## src/rtl/w5300_bus_arbiter.sv

```systemverilog
// w5300_bus_arbiter: shares the W5300 register bus among requesters with priority, round-robin, lock and watchdog
module w5300_bus_arbiter #(
    parameter int NUM_REQ        = 4,
    parameter int PRIO0          = 1,
    parameter int TIMEOUT_CYCLES = 1024
) (
    input  logic                  clk,
    input  logic                  rst_n,
    input  logic [NUM_REQ-1:0]    req_valid,
    input  logic [NUM_REQ-1:0]    req_rd,
    input  logic [NUM_REQ-1:0]    req_lock,
    input  logic [NUM_REQ*10-1:0] req_addr,
    input  logic [NUM_REQ*16-1:0] req_wdata,
    output logic [NUM_REQ-1:0]    req_ack,
    output logic [NUM_REQ-1:0]    req_grant,
    output logic [15:0]           rsp_rdata,
    output logic                  rsp_err,
    output logic                  timeout_flag,
    output logic                  busy,
    output logic [11:0]           caddr,
    output logic [15:0]           wr_data,
    input  logic [15:0]           rd_data,
    input  logic                  op_status
);
    localparam int PW = (NUM_REQ > 1) ? $clog2(NUM_REQ) : 1;
    localparam int CW = (TIMEOUT_CYCLES > 0) ? $clog2(TIMEOUT_CYCLES + 1) : 1;
    typedef enum logic [1:0] {IDLE, ACCESS, GAP} state_t;
    state_t state, state_d;
    logic [PW-1:0] owner, ptr, win, cand;
    logic win_vld, win_prio, locked, done, tmo;
    logic [CW-1:0] wdog;
    logic [9:0] addr_a [NUM_REQ];
    logic [15:0] wdata_a [NUM_REQ];
    for (genvar g = 0; g < NUM_REQ; g++) begin : g_unpack
        assign addr_a[g]  = req_addr[g*10 +: 10];
        assign wdata_a[g] = req_wdata[g*16 +: 16];
    end
    assign done = state == ACCESS && op_status;
    assign tmo  = state == ACCESS && !op_status && TIMEOUT_CYCLES != 0 && wdog == CW'(TIMEOUT_CYCLES - 1);
    assign busy = state != IDLE;
    // winner selection: held lock, then requester-0 priority, then round-robin after the pointer
    always_comb begin
        win = ptr;
        win_vld = 1'b0;
        win_prio = 1'b0;
        cand = ptr;
        if (locked && req_valid[owner]) begin
            win = owner;
            win_vld = 1'b1;
        end else if (PRIO0 != 0 && req_valid[0]) begin
            win = '0;
            win_vld = 1'b1;
            win_prio = 1'b1;
        end else for (int i = NUM_REQ; i >= 1; i--) begin
            cand = PW'((int'(ptr) + i) % NUM_REQ);
            if (req_valid[cand]) begin
                win = cand;
                win_vld = 1'b1;
            end
        end
    end
    // state register
    always_ff @(posedge clk or negedge rst_n)
        if (!rst_n) state <= IDLE;
        else state <= state_d;
    // next state: GAP always lasts exactly one cycle
    always_comb
        state_d = (state == IDLE) ? (win_vld ? ACCESS : IDLE) :
                  (state == ACCESS) ? ((done || tmo) ? GAP : ACCESS) : IDLE;
    // bus command, ownership, watchdog and response registers
    always_ff @(posedge clk or negedge rst_n)
        if (!rst_n) begin
            owner <= '0;
            ptr <= '0;
            locked <= 1'b0;
            wdog <= '0;
            caddr <= 12'hC00;
            wr_data <= '0;
            req_ack <= '0;
            req_grant <= '0;
            rsp_rdata <= '0;
            rsp_err <= 1'b0;
            timeout_flag <= 1'b0;
        end else begin
            req_ack <= '0;
            if (state == IDLE) begin
                locked <= 1'b0;
                req_grant <= win_vld ? NUM_REQ'(1) << win : '0;
                if (win_vld) begin
                    owner <= win;
                    caddr <= {1'b0, req_rd[win], addr_a[win]};
                    wr_data <= wdata_a[win];
                    wdog <= '0;
                    if (!win_prio) ptr <= win;
                end
            end else if (state == ACCESS) begin
                if (!(&wdog)) wdog <= wdog + CW'(1);
                if (done || tmo) begin
                    caddr[11] <= 1'b1;
                    req_ack <= req_grant;
                    rsp_rdata <= done ? rd_data : '0;
                    rsp_err <= !done;
                    locked <= done && req_lock[owner];
                    timeout_flag <= timeout_flag || !done;
                end
            end else if (!locked) req_grant <= '0;
        end
endmodule

```

## config.mk

```make
export PLATFORM = asap7
export DESIGN_NAME = w5300_bus_arbiter
export DESIGN_NICKNAME = d
export VERILOG_FILES = /design/src/rtl/w5300_bus_arbiter.sv
export SDC_FILE = /design/constraint.sdc
export NUM_CORES = 1
export LEC_CHECK = 0
export CORE_MARGIN = 3
export CORE_UTILIZATION = 45
export CORNER = TC
export CTS_CLUSTER_DIAMETER = 50
export DETAILED_ROUTE_END_ITERATION = 10
export DONT_BUFFER_PORTS = 1
export GPL_TIMING_DRIVEN = 0
export PLACE_DENSITY_LB_ADDON = 0.05
export RECOVER_POWER = 25
export SYNTH_ARGS = -nofsm -noshare
export SYNTH_HDL_FRONTEND = slang
export SYNTH_SLANG_ARGS = --single-unit
```

## constraint.sdc

```tcl
# times in ps, capacitances in fF
create_clock -name clk -period 414 [get_ports clk]
set_input_delay 41.4 -clock clk [delete_from_list [all_inputs] [get_ports clk]]
set_output_delay 41.4 -clock clk [all_outputs]
set_load 2 [all_outputs]
```

[Yosys cells after proc, flatten, opt, wreduce, memory -nomap -nowiden]
Cells that the tools add are included.
Cells by class
  add/subtract/negate cells: 5
  multipliers: 0
  div/mod/pow operators: 0
  magnitude comparators: 7
  equality and inequality tests: 6
  shifts and indexed selects: 1
  mux-type cells: 57
  bitwise operators: 3
  reductions and logical operators: 21
Operators by type and width (number)
  2-to-1 mux 16 bit: 3
  2-to-1 mux 11 bit: 4
  binary-select mux 16 bit (select 2 bit): 1
  2-to-1 mux 4 bit: 7
  2-to-1 mux 1 bit: 22
  binary-select mux 10 bit (select 2 bit): 1
  2-to-1 mux 10 bit: 2
  < comparator 2 x 3 -> 1 bit (second input constant): 6
  2-to-1 mux 2 bit: 9
  binary-select mux 1 bit (select 2 bit): 7
  2-to-1 mux 12 bit: 1
  AND reduction 3 bit: 4
  adder 11 x 1 -> 11 bit (second input constant): 1
  equality test 11 x 10 -> 1 bit (second input constant): 1
  AND reduction 11 bit: 1
  != test 2 bit (second input constant): 3
  AND reduction 2 bit: 3
  nonzero test 2 bit: 3
  logical AND 1 bit: 5
  adder 2 x 1 -> 2 bit (second input constant): 2
  adder 2 bit (second input constant): 2
  << shifter 1 x 2 -> 4 bit (first input constant): 1
  greater-or-equal comparator 3 bit (second input constant): 1
  NOT 2 -> 3 bit: 1
  other kinds (6): 9
Word-level totals
  bits in registers: 72
  latch bits: 0
  RAM bits: 0
  bits in read-only memories: 0
  input bits: 135
  output and inout bits: 55
  memories kept: 0

[Longest topological paths before layout]
Gate-level depths: netlist of run 1.
  depth in word-level cells: 15
  mapped depth: 9
  depth with buffers taken out: 7

[Worst setup path before layout of run 1]
Ideal clock, no wire load.
  path kind: register -> register
  start point: reg owner[0]
  end point: reg wr_data[4]
  setup time: 20.4 ps
  arrival time: 311.3 ps
  path slack: 82.3 ps
  stages on the path, launching flop included: 10
  buffers on the path: 2
  cell sequence: DFFASRHQNx1 > INVx1 > AO21x1 > AO22x1 > OR2x2 > BUFx3 > BUFx3 > AND3x1 > AO21x1 > AO22x1
On the way
  longest elaborated chain between the ends: 8
  elaborated cells between the ends (all ways): 10
  classes of those cells: 7 x mux; 1 x bitwise; 2 x reduce/logical
Ends and longest elaborated chain
  from (decl): line 29  | logic [PW-1:0] owner, ptr, win, cand;
  from (signal assigned): line 90  | owner <= win;
  binary-select mux 1 bit (select 2 bit): line 47  | if (locked && req_valid[owner]) begin
  2-to-1 mux 1 bit (not written as such): line 47
  logical AND 1 bit: line 47
  2-to-1 mux 2 bit: line 47
  NOT 2 -> 3 bit (not written as such): line 92  | wr_data <= wdata_a[win];
  binary-select mux 16 bit (select 2 bit): line 92
  2-to-1 mux 16 bit (not written as such) (2 in series): line 92
  to (signal assigned): line 92
  to (decl): line 21  | output logic [15:0] wr_data,
Parallel ways exist; a longest one is shown, timed or not. The select of a mux whose other input is x is not followed.
A chain may end at the register's enable or synchronous reset.

[Worst setup path after layout of run 1]
  start point: reg owner[0]
  end point: reg caddr[7]
On the way
  longest elaborated chain between the ends: 8
  elaborated cells between the ends (all ways): 10
  classes of those cells: 7 x mux; 1 x bitwise; 2 x reduce/logical
Ends and longest elaborated chain
  binary-select mux 1 bit (select 2 bit): line 47
  2-to-1 mux 1 bit (not written as such): line 47
  logical AND 1 bit: line 47
  2-to-1 mux 2 bit: line 47
  NOT 2 -> 3 bit (not written as such): line 91  | caddr <= {1'b0, req_rd[win], addr_a[win]};
  binary-select mux 10 bit (select 2 bit): line 91
  2-to-1 mux 10 bit (not written as such) (2 in series): line 91
  to (signal assigned): line 91
  to (decl): line 20  | output logic [11:0] caddr,
Parallel ways exist; a longest one is shown, timed or not. The select of a mux whose other input is x is not followed.

==> summary.md, run 1 <==
| Metric | Value |
|---|---|
| DRC errors left | `0` |
| RSZ-0062 raised after global routing | `no` |
| Worst skew pair latency | `approximately 64 ps` |
| Core area | `126.7 um2` |
| Worst Tran Pin Value | `around 320 ps` |
| Routed vias | `between 4000 and 5000` |
| Sequential Power Share | `about a third` |
| ANT cells | `0` |
| Gr usage total | `under 10%` |
| Synth unique cells | `31` |
| # rows | `slightly above 40` |
| Combinational cell fraction of total power | `55.4%` |
| Storage element area | `27.29 um2` |
| Internal | `between 600 and 700 uW` |
| Detailed Routing Iterations Pass 1 | `4` |
| CTS H-tree lvls | `3` |
| Count leader, synth | `DFFASRHQNx1` |
| WL final | `about 1900 um` |
| Wirelength per Cell | `2.739 um` |
| Max-slew violations | `32` |
| Worst min path class | `in2reg` |
| TritonCTS clock tree | `built` |
| Largest net degree at the start of global routing | `73` |
| Failing checks | `max-slew violations` |
| Nets | `between 700 and 800` |
| Clock Skew | `4.603 ps` |
| Fill cells | `690` |
| Synth top cells by count | `DFFASRHQNx1 (72), INVx1 (71), AO21x1 (43)` |
| Sequential fraction of the synthesis area | `between 40% and 50%` |
| CTS Buffer Depth | `2` |
| Lkg Pwr | `~0.044 uW` |
| CTS sink cnt | `a little over 70` |
| Sw Share | `a little over two fifths` |
| Peak Freq | `approximately 2600 MHz` |
| Setup crit end kind | `flip-flop` |
| # IOs | `190` |
| Fin crit period | `between 300 and 400 ps` |
| Initial DRC count | `~150` |
| Synth top area share | `between 40% and 50%` |
| Outcome | `complete, but fails checks` |
| Routability Congestion | `roughly 0.56` |
| Clock slew at reported path FFs | `between 20 and 25 ps` |
| TNS Setup | `0 ps` |
| Worst vdd ir | `around 0.0041 V` |
| Die height | `around 17 um` |
| First-pass GRT wire length | `roughly 2600 um` |
| Mean Syn Cell Area | `about 0.14 um2` |
| Power Density | `15880 nW/um2` |
| M2 WL | `548 um` |
| Max-Cap Viols | `0` |
| CP Data Required Time | `about 460 ps` |
| Most used flip-flop cell after synthesis | `DFFASRHQNx1` |
| GRT overflow | `0` |
| Yosys warns | `1` |
| Final period util | `about 95%` |
| Worst Path Max Fanout | `10` |
| Setup-failing EPs final | `0` |
| Final HPWL DP | `around 1500 um` |
| Worst setup path class | `reg2reg` |
| M3 WL | `730 um` |
| Remaining antenna violation count | `0` |
| # Post-CTS Setup Buffers | `0` |
| DR WL M4 | `approximately 340 um` |
| Share of cells above drive strength 1 | `roughly 28%` |
| Hold_buf cts | `79` |
| Port Buf Inserts | `0` |
| Area growth syn-to-layout | `22.86%` |
| Die X | `17.49 um` |
| Fraction of registers with async set/reset | `100.0%` |
| Vias in the first global route | `4579` |
| CTS Root Cell | `BUFx4` |
| Area occupied by multi-input gates | `around 27 um2` |
| Worst setup SP type | `flip-flop` |
| Final hold viol count | `0` |
| TritonCTS Buffers | `9` |
| Seq cells post-synth | `between 70 and 80` |
| Mapped Area | `~59 um2` |
| Vias per cell | `a little over 7` |
| Initial core utilization | `about 47%` |
| Worst rel slew slack | `-1.012%` |
| Clock power share | `11.8%` |
| Die Footprint | `approximately 310 um2` |
| Yosys top cell by area | `DFFASRHQNx1` |
| Post-Synthesis Cells | `between 400 and 500` |
| Top post-synthesis cells by area | `DFFASRHQNx1 (46%), AO221x1 (6.9%), AO21x1 (6.3%)` |
| Switching power total | `483.4 uW` |
| Worst EP arrival | `438 ps` |
| Total Power | `about 1200 uW` |
==> registers in the layout, summed over array words and instances, names as in the netlist, 2 cells and up <==
name,flops
rsp_rdata,16
wr_data,16
caddr,12
wdog,11
req_ack,4
req_grant,4
owner,2
ptr,2
state,2
==> metal layers <==
metal,GRT usage (%),vias up,share of wire [%]
M6,0,0,0
M1,-,1770,-
M2,12.38,2605,29
M5,5.708,0,13
M7,0,-,0
M4,6.334,140,18
M3,11.28,394,39
==> power groups by stage <==
stage               combinational (uW)  clock, uW  sequential (uW)
floorplan                          489          0              377
global placement                   562          0              384
detailed placement                 564          0              385
CTS                                646        140              380
global route                       681        147              386
finish                             642        137              380
==> kinds of logic (layout without fill, tap and decap cells) <==
group	count (synthesis)	in the layout	share of synthesized area, %
AND/OR/NAND/NOR	106	106	15.99
XOR/XNOR	2	2	0.5641
other	1	72	0.07358
flip-flops	72	72	45.92
adder cells (fa/ha/maj)	1	1	0.2208
AO/OA/AOI/OAI	143	143	28.11
buffers and inverters	100	204	9.124
==> stage by stage <==
step	cell area (um2)	instances	utilization [%]	worst slack (ps)	hold WS [ps]
finish	73.03	682	57.63	22.52	2.610
global route	73.03	682	57.63	9.737	0.2092
CTS	72.48	673	57.19	26.08	0.008861
detailed placement	64.94	578	51.24	44.31	22.74
global placement	64.94	578	51.24	47.48	22.64
floorplan	62.55	496	-	82.33	14.73
==> worst paths after layout <==
kind,from,end,slack (ps),depth (start not counted)
max,owner[0]$_DFFE_PN0P_,caddr[7]$_DFFE_PN0P_,23,9
min,req_wdata[40],wr_data[8]$_DFFE_PN0P_,3,2
max reg2reg,owner[0]$_DFFE_PN0P_,caddr[7]$_DFFE_PN0P_,23,9
min reg2reg,timeout_flag$_DFFE_PN0P_,timeout_flag$_DFFE_PN0P_,55,1
max in group asynchronous,rst_n,caddr[10]$_DFFE_PN1P_,220,3
min in group asynchronous,rst_n,rsp_rdata[7]$_DFFE_PN0P_,72,3
==> cell type report <==
class	instances	area share, %
Buffer	29	3.174
Timing Repair Buffer	88	8.784
Clock buffer	11	1.637
Clock inverter	5	0.6588
Tap cell	82	3.274
Sequential cell	72	37.37
Inverter	71	4.252
Tie cell	72	4.312
Multi-Input combinational cell	252	36.53
==> worst max-delay path, stage by stage, from the launching register on <==
cell,delay (ps)
DFFASRHQNx1,82
INVx1,33
AO21x1,41
AO22x1,37
OR2x2,31
AOI21x1,34
BUFx2,42
AO221x1,32
AO22x1,22
BUFx2,18
==> cells in the final DEF, fill, tap and decap left out, types with 15 or more instances in the layout <==
cell type,n
AND2x2,15
AND3x1,35
AO21x1,43
AO221x1,28
AO22x1,27
AO32x1,20
BUFx2,108
DFFASRHQNx1,72
INVx1,71
NAND2x1,33
TIEHIx1,72
Note: power is estimated with default switching activity, not from simulation.
==> run 2, diff against run 1 <==
--- a/config.mk
+++ b/config.mk
@@ -5,7 +5,7 @@
 export SDC_FILE = /design/constraint.sdc
 export NUM_CORES = 1
 export LEC_CHECK = 0
-export CORE_MARGIN = 3
+export CORE_MARGIN = 1
 export CORE_UTILIZATION = 45
 export CORNER = TC
 export CTS_CLUSTER_DIAMETER = 50
==> run 2 against run 1 <==
Compared with the run above:
- the run still ends with max-slew violations unresolved
- clock skew is 0.27 ps higher
- total power increased by 1.4%
- first-iteration DRC count is 14% higher
- sequential cell count unchanged
- core utilization is 0.81 points lower
- worst setup slack lost 6.1 ps
- largest power group unchanged
- fmax decreased by 1.5%
- clock power about the same
- largest cell class unchanged
- sequential share of layout area shrank 0.37 points
- via count is 1.1% lower
- routed wire length shrank 21%
==> summary.md, run 2 (same netlist as run 1, synthesis figures left out) <==
| Metric | Value |
|---|---|
| CTS Root Cell | `BUFx4` |
| Initial core utilization | `45.79% (-1.1 points)` |
| Initial DRC count | `176 (+14%)` |
| Setup crit end kind | `flip-flop` |
| TNS Setup | `0 ps (unchanged)` |
| Outcome | `complete, but fails checks` |
| RSZ-0062 raised after global routing | `no` |
| CP max stage cell | `DFFASRHQNx1` |
| CTS H-tree lvls | `3 (unchanged)` |
| Wirelength per Cell | `2.157 um (-21%)` |
| Routability Congestion | `0.5552 (about the same)` |
| Vias per cell | `7.066 (-1.8%)` |
| Vias in the first global route | `4818 (+5.2%)` |
| Post-DP Area | `65.00 um2 (about the same)` |
| Nets | `733 (+0.41%)` |
| TritonCTS clock tree | `built` |
| Hold WS | `4.348 ps (+1.738 ps)` |
| Final HPWL DP | `1099 um (-26%)` |
| Peak Freq | `2515 MHz (-1.5%)` |
| Detailed Routing Iterations Pass 1 | `4 (unchanged)` |
| Fin crit period | `397.6 ps (+6.132 ps)` |
| Worst Tran Pin Value | `331.4 ps (+8.133 ps)` |
| Final cell count without fillers | `687 (+0.73%)` |
| Worst setup path class | `reg2reg` |
| # IOs | `190 (unchanged)` |
| Worst rel slew slack | `-3.553% (-2.5 points)` |
| Port Buf Inserts | `0 (unchanged)` |
| Final hold viol count | `0 (unchanged)` |
| Lkg Pwr | `0.04425 uW (+0.55%)` |
| Final period util | `96.04% (+1.5 points)` |
| ANT cells | `0 (unchanged)` |
| Worst-path cell chain | `INVx1, AO21x1, AO22x1, OR2x2, AOI21x1, BUFx2, AO221x1, AO22x1, BUFx2` |
| Worst Path Max Fanout | `10 (unchanged)` |
| CTS sink cnt | `72 (unchanged)` |
| Worst EP arrival | `446 ps (+8 ps)` |
| First-pass GRT wire length | `2274 um (-14%)` |
| Clock slew at reported path FFs | `27 ps (+3 ps)` |
| Worst setup SP type | `flip-flop` |
| Share of cells above drive strength 1 | `27.86% (+0.36 points)` |
| Highest cell delay on the worst timing path | `84 ps (+2 ps)` |
| Largest net degree at the start of global routing | `72 (-1.4%)` |
| Die Footprint | `182.1 um2 (-41%)` |
| Worst vdd ir | `0.004541 V (+11%)` |
| Routed vias | `4854 (-1.1%)` |
| Post-Place Cells | `580 (+0.35%)` |
| M3 Use GR | `18.96% (+7.7 points)` |
| WL final | `1482 um (-21%)` |
| Most frequent cells in the layout | `BUFx2 (110), DFFASRHQNx1 (72), TIEHIx1 (72), INVx1 (71), AO21x1 (43)` |
| GRT overflow | `0 (unchanged)` |
| WP buf/inv | `3 (unchanged)` |
| M2 usage | `20.41% (+8.0 points)` |
| Max-Cap Viols | `0 (unchanged)` |
| Gr usage total | `9.873% (+2.8 points)` |
| Area growth syn-to-layout | `24.09%` |
| Die height | `13.49 um (-23%)` |
| Core area | `129.8 um2 (+2.4%)` |
| Final Util | `56.82% (-0.81 points)` |
| CP Data Required Time | `462 ps (+2 ps)` |
| Setup-failing EPs final | `0 (unchanged)` |
| Worst min path class | `in2reg` |
| Remaining antenna violation count | `0 (unchanged)` |
| CTS Buffer Depth | `2 (unchanged)` |
| Commonest non-fill, non-tap cell in the layout | `BUFx2` |
| Layer with the highest usage | `M2` |
| # rows | `42 (+2.4%)` |
| Die X | `13.49 um (-23%)` |
| Worst skew pair latency | `66 ps (+2 ps)` |
| Failing checks | `max-slew violations` |
| Largest regs | `rsp_rdata x16, wr_data x16, caddr x12` |
| Routing usage on M4 | `4.747% (-1.6 points)` |
| Final Cell Area | `73.76 um2 (+1.0%)` |
| Power Density | `15950 nW/um2 (+0.40%)` |
| TritonCTS Buffers | `9 (unchanged)` |
| CP delay by family, top | `compound AO/OA/AOI/OAI gates` |
| Max-slew violations | `67 (+110%)` |
| DRC errors left | `0 (unchanged)` |
| Clock Skew | `4.869 ps (+0.2660 ps)` |
==> run 2: cell count changes in the layout (fill, tap and decap cells not counted) <==
cell          change
INVx6             +2
BUFx10            -1
INVx5             -2
CKINVDCx6p67      +2
BUFx2             +2
==> run 2: power breakdown <==
group	internal (uW)	switching [uW]	leakage, uW
Clock	51.0	88.9	0.00207
Combinational	315	341	0.0300
Sequential	319	61.5	0.0122
==> run 2: area by class of cell <==
type                       instances  area, um2
buffer                            29      2.318
clock buffer                       9     0.9185
clock inverter                     7      1.210
fill                             746      56.06
inverter                          71      3.106
multi-input combinational        252      26.68
sequential                        72      27.29
tap                               84      2.449
tie                               72      3.149
timing repair buffer              91      6.634
==> run 2: per-layer routing <==
| metal | routed length (um) | vias to the layer above |
|---|---|---|
| M2 | 487 | 2523 |
| M4 | 207 | 123 |
| M1 | - | 1775 |
| M6 | 0 | 0 |
| M5 | 121 | 0 |
| M3 | 665 | 433 |
| M7 | 0 | - |
==> run 2: stage by stage <==
| step | total power (uW) | worst slack (ps) |
|---|---|---|
| final | 1176 | 16.39 |
| after global routing | 1228 | 2.735 |
| after CTS | 1181 | 17.80 |
| after detailed placement | 942.5 | 36.97 |
| after global placement | 937.7 | 41.82 |
| after floorplan | 865.6 | 82.33 |
==> run 2: worst paths after layout <==
check / start / endpoint / slack [ps] / depth (start not counted)
worst min register to register: timeout_flag$_DFFE_PN0P_ / timeout_flag$_DFFE_PN0P_ / 55 / 1
worst max-delay path: owner[0]$_DFFE_PN0P_ / caddr[9]$_DFFE_PN0P_ / 16 / 9
worst min-delay path: req_wdata[55] / wr_data[7]$_DFFE_PN0P_ / 4 / 2
worst max register to register: owner[0]$_DFFE_PN0P_ / caddr[9]$_DFFE_PN0P_ / 16 / 9
min in group asynchronous: rst_n / wr_data[4]$_DFFE_PN0P_ / 65 / 3
max in group asynchronous: rst_n / caddr[10]$_DFFE_PN1P_ / 212 / 3
==> run 2: timing repair <==
item / 4_1_cts / 5_1_grt
endpoints found under the hold margin: 118 / 3
setup buffers: 0 / 0
hold buffers: 89 / 2
